===== config.mk =====
export PLATFORM = ihp-sg13g2
export DESIGN_NAME = runtime_feature_ctrl_flat
export DESIGN_NICKNAME = d
export VERILOG_FILES = /design/src/rtl/runtime_feature_ctrl_if.sv /design/src/rtl/runtime_feature_ctrl.sv /design/src/flat_wrapper.sv
export SDC_FILE = /design/constraint.sdc
export NUM_CORES = 1
export LEC_CHECK = 0
export ABC_CLOCK_PERIOD_IN_PS = 2700
export BUFFER_PORTS_ARGS = -buffer_cell sg13g2_buf_2
export CORE_MARGIN = 24
export CORE_UTILIZATION = 50
export CTS_BUF_LIST = sg13g2_buf_8
export DETAILED_ROUTE_END_ITERATION = 7
export HOLD_SLACK_MARGIN = 0.15
export PLACE_DENSITY_LB_ADDON = 0.08
export SYNTH_ARGS = -nofsm -noshare
export SYNTH_HDL_FRONTEND = slang
export SYNTH_SLANG_ARGS = --single-unit
export TNS_END_PERCENT = 100

===== constraint.sdc =====
create_clock -name clk_i -period 2.7 [get_ports clk_i]
set_input_delay 0.135 -clock clk_i [delete_from_list [all_inputs] [get_ports clk_i]]
set_output_delay 0.135 -clock clk_i [all_outputs]
set_load 0.005 [all_outputs]

===== src/rtl/runtime_feature_ctrl_if.sv =====
// Feature-change request/response handshake between a requester and runtime_feature_ctrl.
interface runtime_feature_ctrl_if #(
   parameter int unsigned NrHarts = 1
);
   localparam int unsigned HartW = (NrHarts > 1) ? $clog2(NrHarts) : 1;

   logic             req_valid_i;
   logic             req_ready_o;
   logic [HartW-1:0] req_hart_i;
   logic [11:0]      req_feat_i;
   logic             rsp_valid_o;
   logic             rsp_err_o;
   logic [11:0]      rsp_feat_o;

   modport master (
      output req_valid_i, req_hart_i, req_feat_i,
      input  req_ready_o, rsp_valid_o, rsp_err_o, rsp_feat_o
   );

   modport slave (
      input  req_valid_i, req_hart_i, req_feat_i,
      output req_ready_o, rsp_valid_o, rsp_err_o, rsp_feat_o
   );
endinterface


===== src/rtl/runtime_feature_ctrl.sv =====
// Per-hart runtime ISA feature register with legalization and a drain/apply handshake.
// One global FSM serves all harts; only one feature-change request is in flight.
module runtime_feature_ctrl #(
   parameter int unsigned NrHarts      = 1,
   parameter logic [11:0] HwCaps       = 12'hFFF,
   parameter logic [11:0] RstFeat      = 12'hFFF,
   parameter int unsigned DrainTimeout = 64,
   parameter bit          CvxifEn      = 1'b0
) (
   input  logic                    clk_i,
   input  logic                    rst_i,
   runtime_feature_ctrl_if.slave   req_if,
   output logic [NrHarts-1:0]      flush_req_o,
   input  logic [NrHarts-1:0]      idle_i,
   output logic [NrHarts*12-1:0]   feat_o,
   output logic [NrHarts*7-1:0]    flen_o,
   output logic [NrHarts*3-1:0]    nr_wb_ports_o
);
   localparam int unsigned HartW = (NrHarts > 1) ? $clog2(NrHarts) : 1;
   localparam int unsigned CntW  = (DrainTimeout > 2) ? $clog2(DrainTimeout) : 1;

   function automatic logic [6:0] flen_of(input logic [11:0] f);
      if (f[1])             return 7'd64;
      else if (f[0])        return 7'd32;
      else if (f[2] | f[3]) return 7'd16;
      else if (f[4])        return 7'd8;
      else                  return 7'd1;
   endfunction

   // XFVec only makes sense when FLen is wider than the narrowest FP format enabled.
   function automatic logic [11:0] legalize(input logic [11:0] r);
      logic [11:0] l;
      logic [6:0]  min_w;
      l = r & HwCaps;
      if (!l[0])  l[1]  = 1'b0;
      if (!l[11]) l[10] = 1'b0;
      min_w = l[4] ? 7'd8 : (l[2] | l[3]) ? 7'd16 : l[0] ? 7'd32 : 7'd127;
      if (!(flen_of(l) > min_w)) l[5] = 1'b0;
      return l;
   endfunction

   localparam logic [11:0] RstLegal = legalize(RstFeat);

   typedef enum logic [1:0] {IDLE, DRAIN, APPLY, RESP} state_e;

   state_e                    state_q;
   logic [HartW-1:0]          hart_q;
   logic [11:0]               nfeat_q;
   logic [CntW-1:0]           cnt_q;
   logic [NrHarts-1:0][11:0]  feat_q;
   logic [NrHarts-1:0]        flush_q;
   logic                      rsp_valid_q, rsp_err_q;
   logic [11:0]               rsp_feat_q;

   logic [11:0]               req_cur, req_legal, act_feat;
   logic                      act_idle, req_hart_ok;
   logic [NrHarts-1:0]        req_onehot;

   assign req_legal   = legalize(req_if.req_feat_i);
   assign req_hart_ok = 32'(req_if.req_hart_i) < NrHarts;

   always_comb begin
      req_cur    = '0;
      req_onehot = '0;
      act_feat   = '0;
      act_idle   = 1'b0;
      for (int unsigned h = 0; h < NrHarts; h++) begin
         if (32'(req_if.req_hart_i) == h) begin
            req_cur       = feat_q[h];
            req_onehot[h] = 1'b1;
         end
         if (32'(hart_q) == h) begin
            act_feat = feat_q[h];
            act_idle = idle_i[h];
         end
      end
   end

   always_ff @(posedge clk_i) begin
      if (rst_i) begin
         state_q     <= IDLE;
         hart_q      <= '0;
         nfeat_q     <= '0;
         cnt_q       <= '0;
         feat_q      <= {NrHarts{RstLegal}};
         flush_q     <= '0;
         rsp_valid_q <= 1'b0;
         rsp_err_q   <= 1'b0;
         rsp_feat_q  <= '0;
      end else begin
         rsp_valid_q <= 1'b0;
         rsp_err_q   <= 1'b0;
         rsp_feat_q  <= '0;
         case (state_q)
            IDLE: if (req_if.req_valid_i) begin
               hart_q  <= req_if.req_hart_i;
               nfeat_q <= req_legal;
               if (!req_hart_ok) begin
                  state_q     <= RESP;
                  rsp_valid_q <= 1'b1;
                  rsp_err_q   <= 1'b1;
               end else if (req_legal == req_cur) begin
                  state_q     <= RESP;
                  rsp_valid_q <= 1'b1;
                  rsp_feat_q  <= req_cur;
               end else begin
                  state_q <= DRAIN;
                  cnt_q   <= '0;
                  flush_q <= req_onehot;
               end
            end
            DRAIN: begin
               if (act_idle) begin
                  state_q <= APPLY;
               end else if (cnt_q == CntW'(DrainTimeout - 1)) begin
                  state_q     <= RESP;
                  flush_q     <= '0;
                  rsp_valid_q <= 1'b1;
                  rsp_err_q   <= 1'b1;
                  rsp_feat_q  <= act_feat;
               end else begin
                  cnt_q <= cnt_q + 1'b1;
               end
            end
            APPLY: begin
               for (int unsigned h = 0; h < NrHarts; h++)
                  if (32'(hart_q) == h) feat_q[h] <= nfeat_q;
               state_q     <= RESP;
               flush_q     <= '0;
               rsp_valid_q <= 1'b1;
               rsp_feat_q  <= nfeat_q;
            end
            RESP:    state_q <= IDLE;
            default: state_q <= IDLE;
         endcase
      end
   end

   // Reset masks the registered outputs immediately so an aborted request leaves no trace.
   assign req_if.req_ready_o = (state_q == IDLE) & ~rst_i;
   assign req_if.rsp_valid_o = rsp_valid_q & ~rst_i;
   assign req_if.rsp_err_o   = rsp_err_q & ~rst_i;
   assign req_if.rsp_feat_o  = rst_i ? 12'h000 : rsp_feat_q;
   assign flush_req_o        = rst_i ? '0 : flush_q;

   for (genvar h = 0; h < NrHarts; h++) begin : g_hart
      assign feat_o[h*12 +: 12]       = feat_q[h];
      assign flen_o[h*7 +: 7]         = flen_of(feat_q[h]);
      assign nr_wb_ports_o[h*3 +: 3]  = (CvxifEn || feat_q[h][9]) ? 3'd5 : 3'd4;
   end
endmodule


===== src/flat_wrapper.sv =====
// flat-port wrapper written by rule: the top's interface ports become plain ports
module runtime_feature_ctrl_flat 
#(
   parameter int unsigned NrHarts      = 1,
   parameter logic [11:0] HwCaps       = 12'hFFF,
   parameter logic [11:0] RstFeat      = 12'hFFF,
   parameter int unsigned DrainTimeout = 64,
   parameter bit          CvxifEn      = 1'b0
)
  (clk_i, rst_i, flush_req_o, idle_i, feat_o, flen_o, nr_wb_ports_o, req_if_req_valid_i, req_if_req_hart_i, req_if_req_feat_i, req_if_req_ready_o, req_if_rsp_valid_o, req_if_rsp_err_o, req_if_rsp_feat_o);
  runtime_feature_ctrl_if #(.NrHarts(NrHarts)) req_if_i ();
  input  logic clk_i;
  input  logic rst_i;
  output logic [NrHarts-1:0] flush_req_o;
  input  logic [NrHarts-1:0] idle_i;
  output logic [NrHarts*12-1:0] feat_o;
  output logic [NrHarts*7-1:0] flen_o;
  output logic [NrHarts*3-1:0] nr_wb_ports_o;
  input wire logic [$bits(req_if_i.req_valid_i)-1:0] req_if_req_valid_i;
  input wire logic [$bits(req_if_i.req_hart_i)-1:0] req_if_req_hart_i;
  input wire logic [$bits(req_if_i.req_feat_i)-1:0] req_if_req_feat_i;
  output wire logic [$bits(req_if_i.req_ready_o)-1:0] req_if_req_ready_o;
  output wire logic [$bits(req_if_i.rsp_valid_o)-1:0] req_if_rsp_valid_o;
  output wire logic [$bits(req_if_i.rsp_err_o)-1:0] req_if_rsp_err_o;
  output wire logic [$bits(req_if_i.rsp_feat_o)-1:0] req_if_rsp_feat_o;
  assign req_if_i.req_valid_i = req_if_req_valid_i;
  assign req_if_i.req_hart_i = req_if_req_hart_i;
  assign req_if_i.req_feat_i = req_if_req_feat_i;
  assign req_if_req_ready_o = req_if_i.req_ready_o;
  assign req_if_rsp_valid_o = req_if_i.rsp_valid_o;
  assign req_if_rsp_err_o = req_if_i.rsp_err_o;
  assign req_if_rsp_feat_o = req_if_i.rsp_feat_o;
  runtime_feature_ctrl #(.NrHarts(NrHarts), .HwCaps(HwCaps), .RstFeat(RstFeat), .DrainTimeout(DrainTimeout), .CvxifEn(CvxifEn)) u_core (.clk_i(clk_i), .rst_i(rst_i), .req_if(req_if_i), .flush_req_o(flush_req_o), .idle_i(idle_i), .feat_o(feat_o), .flen_o(flen_o), .nr_wb_ports_o(nr_wb_ports_o));
endmodule

===== ihp-sg13g2_excerpts/config.mk =====
# Excerpt of ihp-sg13g2/config.mk
# The design's config.mk overrides what is set with ?=.
export DONT_USE_CELLS += \
sg13g2_lgcp_1 \
sg13g2_sighold \
sg13g2_slgcp_1 \
sg13g2_dfrbp_2
export IO_PLACER_V ?= Metal2
export IO_PLACER_H ?= Metal3
export CORE_MARGIN ?= 17.5
export PLACE_DENSITY ?= 0.65
export MIN_ROUTING_LAYER    ?= Metal2
export MAX_ROUTING_LAYER    ?= Metal5

===== ihp-sg13g2_excerpts/tech.lef =====
# Excerpt of ihp-sg13g2/lef/sg13g2_tech.lef
LAYER Metal1
  TYPE ROUTING ;
  DIRECTION HORIZONTAL ;
  PITCH 0.42 ;
  WIDTH 0.16 ;
END Metal1
LAYER Metal2
  TYPE ROUTING ;
  DIRECTION VERTICAL ;
  PITCH 0.48 ;
  WIDTH 0.20 ;
END Metal2
LAYER Metal3
  TYPE ROUTING ;
  DIRECTION HORIZONTAL ;
  PITCH 0.42 ;
  WIDTH 0.20 ;
END Metal3
LAYER Metal4
  TYPE ROUTING ;
  DIRECTION VERTICAL ;
  PITCH 0.48 ;
  WIDTH 0.20 ;
END Metal4
LAYER Metal5
  TYPE ROUTING ;
  DIRECTION HORIZONTAL ;
  PITCH 0.42 ;
  WIDTH 0.20 ;
END Metal5
# Excerpt of ihp-sg13g2/lef/sg13g2_stdcell.lef
SITE CoreSite
  CLASS CORE ;
  SIZE 0.48 BY 3.78 ;
END CoreSite

===== ihp-sg13g2_excerpts/setRC.tcl =====
# Excerpt of ihp-sg13g2/setRC.tcl
# Resistance in kohm and capacitance in pF, per um of wire. Final timing uses extracted values instead.
set_layer_rc -layer Metal2 -resistance 2.53519E-03 -capacitance 1.69121E-04
set_layer_rc -layer Metal3 -resistance 1.54329E-03 -capacitance 1.82832E-04
set_layer_rc -layer Metal4 -resistance 6.31424E-04 -capacitance 1.66454E-04
set_layer_rc -layer Metal5 -resistance 6.84051E-04 -capacitance 8.57431E-05
set_wire_rc -signal -resistance 2.07259E-03 -capacitance 1.73072E-04
set_wire_rc -clock -resistance 2.48603E-03 -capacitance 1.44812E-04

===== ihp-sg13g2_excerpts/cells.lib =====
/* Parts of the Liberty data used for synthesis and timing (excerpt, values as in the source).
   Cells: for some kinds of gate, the type with the most instances after synthesis of run 1. Some
   cells of the worst setup path after layout of run 1 are included. Some of that path's arcs have
   their delay table, in full. Of an arc's conditions, only those that set its delay on the path are
   kept. Other cells, attributes and tables are omitted. */
/* ihp-sg13g2/lib/sg13g2_stdcell_typ_1p20V_25C.lib */
library (sg13g2_stdcell_typ_1p20V_25C) {
  delay_model : table_lookup;
  capacitive_load_unit (1,pf);
  leakage_power_unit : "1pW";
  time_unit : "1ns";
  voltage_unit : "1V";
  input_threshold_pct_fall : 50;
  input_threshold_pct_rise : 50;
  nom_temperature : 25;
  nom_voltage : 1.2;
  output_threshold_pct_fall : 50;
  output_threshold_pct_rise : 50;
  slew_lower_threshold_pct_fall : 20;
  slew_lower_threshold_pct_rise : 20;
  slew_upper_threshold_pct_fall : 80;
  slew_upper_threshold_pct_rise : 80;
  operating_conditions (sg13g2_stdcell_typ_1p20V_25C) {
    process : 1;
    temperature : 25;
    voltage : 1.2;
  }
  lu_table_template (TIMING_DELAY_7x7ds1) {
    variable_1 : input_net_transition;
    variable_2 : total_output_net_capacitance;
  }
  cell (sg13g2_a21o_1) {
    area : 12.7008;
    pin (X) {
      direction : "output";
      function : "((A1*A2)+B1)";
      max_capacitance : 0.3;
      timing () {
        related_pin : "A1";
        timing_sense : positive_unate;
        timing_type : combinational;
        when : "!B1";
        cell_fall (TIMING_DELAY_7x7ds1) {
          index_1 ("0.0186, 0.0966, 0.174, 0.3294, 0.6408, 1.263, 2.5074");
          index_2 ("0.001, 0.0234, 0.039, 0.0648, 0.108, 0.18, 0.3");
          values ( \
            "0.0920313, 0.15567, 0.191379, 0.249237, 0.345431, 0.50541, 0.771917", \
            "0.121914, 0.18623, 0.222115, 0.27992, 0.376049, 0.536137, 0.802504", \
            "0.142003, 0.208081, 0.244239, 0.302252, 0.39852, 0.558587, 0.824769", \
            "0.171254, 0.24099, 0.277612, 0.336056, 0.432499, 0.592608, 0.85904", \
            "0.209216, 0.28636, 0.324124, 0.382978, 0.479533, 0.63979, 0.906487", \
            "0.254496, 0.345753, 0.386177, 0.447115, 0.543385, 0.703412, 0.970003", \
            "0.310362, 0.422948, 0.468375, 0.53322, 0.633791, 0.795325, 1.06228" \
          );
        }
      }
    }
    pin (A1) {
      direction : "input";
      capacitance : 0.00271758;
    }
    pin (A2) {
      direction : "input";
      capacitance : 0.00280734;
    }
    pin (B1) {
      direction : "input";
      capacitance : 0.00263163;
    }
  }
  cell (sg13g2_a21oi_1) {
    area : 9.072;
    cell_leakage_power : 114.477;
    pin (Y) {
      direction : "output";
      function : "!((A1*A2)+B1)";
      max_capacitance : 0.3;
    }
    pin (A1) {
      direction : "input";
      capacitance : 0.00301392;
    }
    pin (A2) {
      direction : "input";
      capacitance : 0.00304949;
    }
    pin (B1) {
      direction : "input";
      capacitance : 0.00287829;
    }
  }
  cell (sg13g2_buf_1) {
    area : 7.2576;
    cell_leakage_power : 110.317;
    pin (X) {
      direction : "output";
      function : "A";
      max_capacitance : 0.3;
    }
    pin (A) {
      direction : "input";
      capacitance : 0.00226339;
    }
  }
  cell (sg13g2_dfrbpq_1) {
    area : 48.9888;
    cell_leakage_power : 510.516;
    pin (Q) {
      direction : "output";
      function : "IQ";
      max_capacitance : 0.3;
    }
    pin (CLK) {
      direction : "input";
      capacitance : 0.00276968;
    }
    pin (D) {
      direction : "input";
      capacitance : 0.00141962;
    }
    pin (RESET_B) {
      direction : "input";
      capacitance : 0.00508666;
    }
    ff (IQ,IQN) {
      clear : "RESET_B'";
      clocked_on : "CLK";
      next_state : "D";
    }
  }
  cell (sg13g2_nand2_1) {
    area : 7.2576;
    cell_leakage_power : 81.2456;
    pin (Y) {
      direction : "output";
      function : "!(A*B)";
      max_capacitance : 0.3;
    }
    pin (A) {
      direction : "input";
      capacitance : 0.00288593;
    }
    pin (B) {
      direction : "input";
      capacitance : 0.00297812;
    }
  }
  cell (sg13g2_nor4_2) {
    area : 21.7728;
    pin (Y) {
      direction : "output";
      function : "!(A+B+C+D)";
      max_capacitance : 0.6;
      timing () {
        related_pin : "B";
        timing_sense : negative_unate;
        timing_type : combinational;
        cell_rise (TIMING_DELAY_7x7ds1) {
          index_1 ("0.0186, 0.0966, 0.174, 0.3294, 0.6408, 1.263, 2.5074");
          index_2 ("0.001, 0.0468, 0.078, 0.1296, 0.216, 0.36, 0.6");
          values ( \
            "0.106402, 0.381209, 0.565723, 0.870422, 1.38039, 2.23012, 3.64633", \
            "0.131772, 0.407908, 0.592791, 0.898184, 1.40872, 2.25888, 3.6756", \
            "0.148284, 0.429142, 0.614416, 0.91995, 1.43094, 2.28123, 3.69725", \
            "0.171035, 0.469407, 0.655678, 0.961455, 1.47611, 2.32276, 3.73989", \
            "0.198486, 0.541047, 0.735455, 1.04524, 1.55715, 2.40812, 3.82583", \
            "0.229612, 0.652975, 0.869757, 1.19948, 1.724, 2.5772, 3.99471", \
            "0.283305, 0.82364, 1.08197, 1.45514, 2.02385, 2.90841, 4.33699" \
          );
        }
      }
    }
    pin (A) {
      direction : "input";
      capacitance : 0.00575888;
    }
    pin (B) {
      direction : "input";
      capacitance : 0.00571716;
    }
    pin (C) {
      direction : "input";
      capacitance : 0.00567206;
    }
    pin (D) {
      direction : "input";
      capacitance : 0.00553397;
    }
  }
  cell (sg13g2_o21ai_1) {
    area : 9.072;
    cell_leakage_power : 126.64;
    pin (Y) {
      direction : "output";
      function : "!((A1+A2)*B1)";
      max_capacitance : 0.3;
    }
    pin (A1) {
      direction : "input";
      capacitance : 0.00337155;
    }
    pin (A2) {
      direction : "input";
      capacitance : 0.0033406;
    }
    pin (B1) {
      direction : "input";
      capacitance : 0.00320963;
    }
  }
  cell (sg13g2_xnor2_1) {
    area : 14.5152;
    pin (Y) {
      direction : "output";
      function : "!(A^B)";
      max_capacitance : 0.3;
      timing () {
        related_pin : "A";
        timing_sense : positive_unate;
        timing_type : combinational;
        when : "B";
        cell_rise (TIMING_DELAY_7x7ds1) {
          index_1 ("0.0186, 0.0966, 0.174, 0.3294, 0.6408, 1.263, 2.5074");
          index_2 ("0.001, 0.0234, 0.039, 0.0648, 0.108, 0.18, 0.3");
          values ( \
            "0.0729248, 0.140903, 0.184162, 0.255574, 0.375121, 0.574498, 0.906366", \
            "0.10391, 0.172873, 0.216345, 0.287862, 0.407449, 0.606753, 0.939012", \
            "0.125105, 0.195179, 0.238819, 0.31038, 0.43007, 0.62939, 0.961544", \
            "0.155739, 0.228027, 0.271689, 0.343391, 0.463161, 0.66248, 0.994477", \
            "0.198068, 0.277419, 0.320882, 0.392566, 0.512153, 0.711541, 1.04369", \
            "0.25358, 0.345386, 0.390384, 0.462101, 0.581458, 0.78095, 1.11214", \
            "0.325783, 0.438232, 0.486742, 0.560578, 0.68154, 0.882217, 1.21422" \
          );
        }
      }
    }
    pin (A) {
      direction : "input";
      capacitance : 0.00562179;
    }
    pin (B) {
      direction : "input";
      capacitance : 0.00508831;
    }
  }
}

After elaboration in Yosys (flattened, before gate mapping)
Index checks and enable logic that the tools add are counted.

operators by class
  order comparisons = 2
  add/subtract/negate cells = 1
  reduce and logical (&&, ||, !) cells = 8
  bitwise logic cells = 7
  muxes and demuxes = 54
  equal/unequal tests = 12

operators by type and width
  cell                 count
  $mux 12              8
  $mux 7               9
  $pmux 12 s3          1
  $mux 6               5
  $mux 1               19
  $eq 12x12->1         1
  $pmux 6 s2           1
  $reduce_and 6->1     2
  $mux 2               5
  $mux 4               2
  $ne 2x2->1 const B   4
  $pmux 2 s4           1
  $gt 7x7->1           1
  $add 6x1->6 const B  1
  $eq 6x6->1 const B   1
  $pmux 1 s3           2
  $reduce_and 2->1     3
  $eq 2x2->1 const B   2
  $ne 2x1->1 const B   2
  $and 1x1->1          3
  $ne 3x1->1 const B   1
  $reduce_bool 3->1    1
  $eq 2x1->1 const B   1
  $logic_not 2->1      1
  5 further kinds      7

word-level totals
  input port bits = 17
  word-level logic and storage cells = 93
  register bits after elaboration = 48

Depth between registers and ports, before layout
Gate-level depths: netlist of run 1.

  depth in word-level cells = 11
  mapped depth = 9
  depth with buffers taken out = 6

Worst setup path before layout of run 1
No wires, ideal clock.

  path type = reg-to-reg
  from = register u_core.feat_q, in the netlist u_core.feat_o[1]
  to = register u_core.rsp_feat_q[0]
  clock period less this slack = 1264 ps
  data required time = 2577 ps
  buffers on the path = 1
  stages on the path, launching flop included = 8
  path slack = 1436 ps
  arrival = 1140 ps
  path through = dfrbpq_1 -> xnor2_1 -> nand4_1 -> a21o_1 -> nor4_2 -> nand3_1 -> buf_4 -> a21oi_1

between the ends
  word-level cells in the longest chain between the ends = 6

ends and longest elaborated chain
  what                               RTL line                     RTL
  from (decl)                        runtime_feature_ctrl.sv:50   logic [NrHarts-1:0][11:0] feat_q;
  from (signal assigned)             runtime_feature_ctrl.sv:85   feat_q <= {NrHarts{RstLegal}};
  from (signal, indexed assignment)  runtime_feature_ctrl.sv:127  if (32'(hart_q) == h) feat_q[h] <= nfeat_q;
  $mux 12                            runtime_feature_ctrl.sv:68   if (32'(req_if.req_hart_i) == h) begin
  $eq 12x12->1                       runtime_feature_ctrl.sv:102  end else if (req_legal == req_cur) begin
  $mux 12                            runtime_feature_ctrl.sv:102
  $mux 12                            runtime_feature_ctrl.sv:98   if (!req_hart_ok) begin
  $mux 12                            runtime_feature_ctrl.sv:95   IDLE: if (req_if.req_valid_i) begin
  $pmux 12 s3                        runtime_feature_ctrl.sv:94   case (state_q)
  to (signal assigned)               runtime_feature_ctrl.sv:105  rsp_feat_q <= req_cur;
  to (signal assigned)               runtime_feature_ctrl.sv:120  rsp_feat_q <= act_feat;
  to (signal assigned)               runtime_feature_ctrl.sv:131  rsp_feat_q <= nfeat_q;
  to (decl)                          runtime_feature_ctrl.sv:53   logic [11:0] rsp_feat_q;

No other way between the ends.
A chain may end at the register's enable or synchronous reset.

Final worst setup path of run 1
  from = register u_core.feat_q, in the netlist u_core.feat_o[1]
  to = register u_core.rsp_feat_q[4]

The elaborated chain is that of the path after synthesis.

Use of the excerpt's cells after synthesis of run 1
cells by type
  cell type                      count  area of all instances (um^2)
  a21oi_1                        61     553.4
  dfrbpq_1                       48     2351.5
  nand2_1                        46     333.8
  o21ai_1                        22     199.6
  buf_1                          22     159.7
  xnor2_1                        6      87.1
  a21o_1                         5      63.5
  nor4_2                         1      21.8
  types not in the excerpt (22)  123    1197.5
  total                          334    4967.8

Slew, load and delay along the final worst setup path of run 1
Loads are pin plus wire capacitance. Wire resistance can move a delay away from a plain table lookup.

launch
  path type = reg-to-reg
  clock arrival at the launching flip-flop = 0.1673 ns

arc by arc
  cell type  timing arc  transitions  input wire delay (ns)  input slew (ns)  output load (pF)  cell delay (ns)  arrival at the output (ns)
  dfrbpq_1   CLK->Q      rise->rise   0.0000                 0.0273           0.0406            0.2733           0.4406
  xnor2_1    A->Y        rise->rise   0.0007                 0.1696           0.0053            0.1373           0.5786
  nand4_1    D->Y        rise->fall   0.0000                 0.0857           0.0069            0.1526           0.7312
  a21o_1     A1->X       fall->fall   0.0001                 0.1267           0.0074            0.1484           0.8797
  nor4_2     B->Y        fall->rise   0.0001                 0.0394           0.0332            0.3067           1.1865
  nand3_1    A->Y        rise->fall   0.0005                 0.3278           0.0143            0.2279           1.4149
  buf_1      A->X        fall->fall   0.0001                 0.1860           0.0319            0.1848           1.5999
  a21oi_1    A1->Y       fall->rise   0.0003                 0.1058           0.0028            0.0854           1.6856

end of the path
  arrival = 1.6857 ns
  data required time = 2.7439 ns
  path slack = 1.0583 ns

==> results of run 1 <==
cell families after synthesis:
family / Yosys count / synth area share [%]
compound gates: 96 / 18.8
xor+xnor: 7 / 2.05
buf+inv: 37 / 6.46
flops: 48 / 47.3
other cells: 2 / 0.292
simple gates: 144 / 25.1
flip-flops by register name (all words and copies together), names as in the netlist:
name	flops
u_core.state_q	2
u_core.rsp_valid_q	1
u_core.nfeat_q	12
u_core.cnt_q	6
u_core.flush_q	1
u_core.feat_o	12
u_core.hart_q	1
u_core.rsp_feat_q	12
u_core.rsp_err_q	1
worst register-to-register path: stages, from the launching register on:
cell      delay [ns]
dfrbpq_1        0.27
xnor2_1         0.14
nand4_1         0.15
a21o_1          0.15
nor4_2          0.31
nand3_1         0.23
buf_1           0.18
a21oi_1         0.09
path summary, 6_finish.rpt:
path | start | to | slack [ns]
worst max-delay path | u_core.feat_o[1]$_SDFFE_PP1P_ | u_core.rsp_feat_q[4]$_SDFF_PP0_ | 1.06
worst min-delay path | req_if_req_feat_i[8] | u_core.nfeat_q[8]$_SDFFE_PP0P_ | 0.16
worst max register to register | u_core.feat_o[1]$_SDFFE_PP1P_ | u_core.rsp_feat_q[4]$_SDFF_PP0_ | 1.06
worst min register to register | u_core.cnt_q[3]$_SDFFE_PP0P_ | u_core.cnt_q[3]$_SDFFE_PP0P_ | 0.31
final cells by class:
type                            instances  area share [%]
Sequential cell                        48            39.6
Multi-Input combinational cell        247            38.4
Timing Repair Buffer                   74            10.7
Tie cell                               52            6.36
Clock buffer                            9            3.58
Inverter                               12            1.31
power groups by stage:
stage	combinational [mW]	sequential, mW	clock (mW)
2_1_floorplan	0.153	1.05	0
3_3_place_gp	0.222	1.07	0
3_5_place_dp	0.226	1.07	0
4_1_cts	0.228	1.06	0.419
5_1_grt	0.259	1.07	0.447
6_report	0.229	1.06	0.408
Yosys cell counts:
| library cell | number |
|---|---|
| a21o_1 | 5 |
| a21oi_1 | 61 |
| a21oi_2 | 1 |
| a221oi_1 | 7 |
| and2_1 | 5 |
| and3_1 | 2 |
| and4_1 | 3 |
| buf_1 | 22 |
| buf_16 | 1 |
| buf_4 | 1 |
| buf_8 | 1 |
| dfrbpq_1 | 48 |
| inv_1 | 11 |
| inv_8 | 1 |
| nand2_1 | 46 |
| nand2b_1 | 15 |
| nand3_1 | 20 |
| nand3b_1 | 1 |
| nand4_1 | 3 |
| nor2_1 | 15 |
| nor2b_1 | 18 |
| nor3_1 | 4 |
| nor4_1 | 3 |
| nor4_2 | 1 |
| o21ai_1 | 22 |
| or2_1 | 8 |
| tiehi | 1 |
| tielo | 1 |
| xnor2_1 | 6 |
| xor2_1 | 1 |
layer usage:
layer | global-route usage, % | vias to the layer above | wire, um
Metal1 | - | 1341 | -
Metal2 | 15.5 | 1088 | 5180
Metal3 | 11.4 | 64 | 4820
Metal4 | 0.274 | 0 | 361
Metal5 | 0 | - | 0
==> flow_metrics.tcl, run 1 <==
set metrics [dict create \
    drt_iter0_markers 150 \
    synthTopCellsByArea "dfrbpq_1, a21oi_1, nand2_1, o21ai_1, nand3_1" \
    routed_wl_um 10400 \
    final_common_cell "a21oi_1" \
    cp.arrival_ns 1.69 \
    status "complete, no violations" \
    final_max_slew_viol_count 0 \
    ant_nets 0 \
    start_kind "flip-flop" \
    cts.sinks 48 \
    drv_cap 0 \
    die_y_um 148 \
    synthCells 334 \
    max_slew.worst_pin.slew_ns 0.335 \
    critPathSlowestCell "nor4_2" \
    slowest_delay_ns 0.31 \
    ctsHoldBuffers 1 \
    holdWs_ns 0.164 \
    power_density_nw_per_um2 286 \
    yosys_warnings 1 \
    io_buffer_count 50 \
    grt_pass1_wl_um 16300 \
    ioPinCount 55 \
    gp_congestion 0.506 \
    grt_pass1_vias 2543 \
    path_delay_family "simple AND/OR/NAND/NOR gates" \
    synth-seq-cells 48 \
    skew_ns 0.00303 \
    fin_cells 442 \
    period_share_pct 60.8 \
    setup_slack_ns 1.06 \
    total_power_mw 1.70 \
    insertion_delay_ns 0.17 \
    worstSetupEndpointType "flip-flop" \
    seq_area_um2 2350 \
    cp.required_ns 2.74 \
    p_int_mw 1.35 \
    drive_above_1_share_pct 14.0 \
    drv_fanout 0 \
    initial_utilization_pct 52.9 \
    tap_cells 0 \
    ys_seq_area_share_pct 47.3 \
    cts-buffers-inserted 9 \
    multi_input_area_um2 2280 \
    place_ws_ns 0.942 \
    synth_top_area_share_pct 47.3 \
    cts_resized 0 \
    placed_area_um2 5710 \
    design_area_um2 5940 \
    yosys.area.top_type "dfrbpq_1" \
    cts_root_buf "buf_8" \
    min_period_ns 1.64 \
    hold_viol 0 \
    grt_max_degree 9 \
    worst-path-max-fanout 8 \
    routed-via-count 2493 \
    syn-cell-area_um2 4970 \
    h-tree-depth 3 \
    worstSetupPathType "reg -> reg" \
    antenna_cells 0 \
    combPwrFrac_pct 13.5 \
    vdd_drop_max_mv 2.50 \
    core-area_um2 9390 \
    cellLeakagePower_nw 240 \
    area_delta_synth_final_pct 19.5 \
    reg2regPathDepth 7 \
    seqPwrFrac_pct 62.5 \
    max_freq_mhz 609 \
    track_usage_pct 6.67 \
    wl_per_cell_um 23.4 \
    sw_frac_of_total_pct 20.3 \
    drtPass1Iterations 4 \
    cp.depth 7 \
    tns_ns 0 \
    core.rowCount 25 \
    pwr-share-clk_pct 24.0 \
    hold_path.class "in -> reg" \
    antenna_found_initial 0 \
    syn_avg_cell_area_um2 14.9 \
    dieArea_um2 21800 \
    hpwl_um 8300 \
    clockBufferDepth 2 \
    overflow 0 \
    hold_path_depth 3 \
    viasPerCell 5.64 \
    final_cell_mix "a21oi_1, buf_2, tiehi" \
    max_slew_margin_pct 86.6 \
    tritoncts "done" \
    path_cells "xnor2_1 -> nand4_1 -> a21o_1 -> nor4_2 -> nand3_1 -> buf_1 -> a21oi_1" \
    die_x_um 148 \
    drcViolationCount 0 \
    setup_violations 0 \
    layout.nets 461 \
    power_switching_mw 0.345 \
    crit_buf_inv 1 \
    rsz0062_at_grt "no" \
    synth.distinct_cells 30 \
    dp_cells 432 \
    post-cts-setup-buffer-count 0 \
    fillers 515 \
    fin_util_pct 63.2 \
    path_clk_slew_ns 0.03 \
]
No activity file was read; power rests on OpenSTA's default activity.
==> run 2, diff against run 1 <==
--- a/config.mk
+++ b/config.mk
@@ -5,7 +5,7 @@
 export SDC_FILE = /design/constraint.sdc
 export NUM_CORES = 1
 export LEC_CHECK = 0
-export ABC_CLOCK_PERIOD_IN_PS = 2700
+export ABC_CLOCK_PERIOD_IN_PS = 1500
 export BUFFER_PORTS_ARGS = -buffer_cell sg13g2_buf_2
 export CORE_MARGIN = 24
 export CORE_UTILIZATION = 50
==> constraint.sdc (replaced) <==
create_clock -name clk_i -period 1.5 [get_ports clk_i]
set_input_delay 0.075 -clock clk_i [delete_from_list [all_inputs] [get_ports clk_i]]
set_output_delay 0.075 -clock clk_i [all_outputs]
set_load 0.005 [all_outputs]
==> flow_metrics.tcl, run 2 (synthesis results as in run 1) <==
set metrics [dict create \
    cts-buffers-inserted 9 \
    drcViolationCount 0 \
    pwr-share-clk_pct 24.1 \
    crit_start "req_if_req_feat_i[1]" \
    total_power_mw 3.11 \
    worstSetupPathType "in -> reg" \
    h-tree-depth 3 \
    dieArea_um2 21800 \
    hold_viol 0 \
    initial_utilization_pct 52.9 \
    seqPwrFrac_pct 61.0 \
    design_area_um2 6250 \
    wl_per_cell_um 23.2 \
    track_usage_pct 6.83 \
    fin_cells 469 \
    clockBufferDepth 2 \
    drv_cap 0 \
    path_clk_slew_ns 0.03 \
    drive_above_1_share_pct 14.5 \
    max_slew.worst_pin.slew_ns 0.321 \
    r2r-start "u_core.feat_o[3]$_SDFFE_PP1P_" \
    routed-via-count 2649 \
    drt_iter0_markers 158 \
    tns_ns 0 \
    crit_top_cell "buf_2" \
    fin_util_pct 66.6 \
    ant_nets 0 \
    ioPinCount 55 \
    final_cell_mix "a21oi_1, buf_2, tiehi" \
    dp_cells 441 \
    cp.required_ns 1.53 \
    setup_violations 0 \
    dr_wl_metal4_um 398 \
    cts_root_buf "buf_8" \
    metal2_length_um 5580 \
    cellLeakagePower_nw 223 \
    max_slew_margin_pct 87.2 \
    hpwl_um 8440 \
    min_period_ns 1.47 \
    io_buffer_count 50 \
    skew_ns 0.00564 \
    sw_frac_of_total_pct 20.9 \
    antenna_found_initial 0 \
    cts.sinks 48 \
    hp-start "req_if_req_feat_i[10]" \
    worstSetupEndpointType "flip-flop" \
    area_delta_synth_final_pct 25.8 \
    slowest_delay_ns 0.34 \
    tap_cells 0 \
    grt_pass1_wl_um 16600 \
    insertion_delay_ns 0.18 \
    core.rowCount 25 \
    core-area_um2 9390 \
    die_x_um 148 \
    worst-path-max-fanout 5 \
    p_int_mw 2.46 \
    status "complete, no violations" \
    final_common_cell "a21oi_1" \
    start_kind "input port" \
    path_cells "dlygate4sd3_1 -> buf_2 -> xnor2_1 -> nand4_1 -> a21o_1 -> nor4_2 -> buf_2 -> buf_1 -> a21oi_1 -> o21ai_1" \
    cp.arrival_ns 1.50 \
    gp_congestion 0.502 \
    antenna_cells 0 \
    grt_pass1_vias 2563 \
    layout.nets 488 \
    vdd_drop_max_mv 4.33 \
    critPathSlowestCell "dlygate4sd3_1" \
    period_share_pct 97.9 \
    drv_fanout 0 \
    power_density_nw_per_um2 498 \
    viasPerCell 5.65 \
    placed_area_um2 5780 \
    final_max_slew_viol_count 0 \
    die_y_um 148 \
    hold_path.class "in -> reg" \
    grt_max_degree 9 \
    combPwrFrac_pct 14.9 \
    wl_metal3_um 4910 \
    tritoncts "done" \
    overflow 0 \
    power_switching_mw 0.649 \
    max_freq_mhz 681 \
    drtPass1Iterations 4 \
    routed_wl_um 10900 \
]
==> run 2: cell types whose count changed in the layout (fill, tap and decap cells not counted), sizes merged <==
cell / before / now
buf: 82 / 98
dlygate4sd3: 1 / 12
==> run 2: power groups by stage <==
stage | Sequential, mW | Clock (mW) | Combinational, mW
2_1_floorplan | 1.89 | 0 | 0.275
3_3_place_gp | 1.91 | 0 | 0.425
3_5_place_dp | 1.91 | 0 | 0.428
4_1_cts | 1.90 | 0.760 | 0.449
5_1_grt | 1.91 | 0.804 | 0.516
6_report | 1.90 | 0.750 | 0.464
==> run 2: per-stage QoR <==
stage | setup WS [ns] | hold WS (ns)
2_1_floorplan | 0.236 | 0.181
5_1_grt | -0.0504 | 0.212
6_report | 0.0315 | 0.189
3_3_place_gp | 0.159 | 0.248
3_5_place_dp | 0.0861 | 0.254
4_1_cts | 0.0157 | 0.173
==> run 2: what timing repair did <==
item	4_1_cts	5_1_grt
setup buffers	0	7
gates resized for setup	0	4
endpoints found under the setup margin	0	14
endpoints found under the hold margin	13	0
hold buffers	12	0
==> run 2: final cells by class <==
class                   instances  area (um^2)
clock buffers                   9          212
fillers                       506         3140
repair buffers                101          940
inverters                      12         78.0
flip-flops and latches         48         2350
tie cells                      52          377
multi-input cells             247         2290
==> run 2: final timing paths <==
check | to | slack, ns | cells past startpoint
max reg2reg | u_core.rsp_feat_q[5]$_SDFF_PP0_ | 0.09 | 8
max | u_core.rsp_feat_q[5]$_SDFF_PP0_ | 0.03 | 10
min reg2reg | u_core.flush_q$_SDFFE_PP0P_ | 0.30 | 2
min | u_core.nfeat_q[10]$_SDFFE_PP0P_ | 0.19 | 5
==> run 2: routing by layer <==
metal / global-route usage, % / share of wire [%] / vias to the layer above
Metal2: 17.1 / 51 / 1165
Metal1: - / - / 1399
Metal4: 0 / 3.7 / 2
Metal5: 0 / 0.018 / -
Metal3: 10.9 / 45 / 83
==> run 2: critical path, delay by kind of cell <==
kind                   cells  cell delay (ns)
AND/OR/NAND/NOR            2             0.30
XOR/XNOR                   1             0.09
AO/OA/AOI/OAI              3             0.34
buffers and inverters      4             0.68
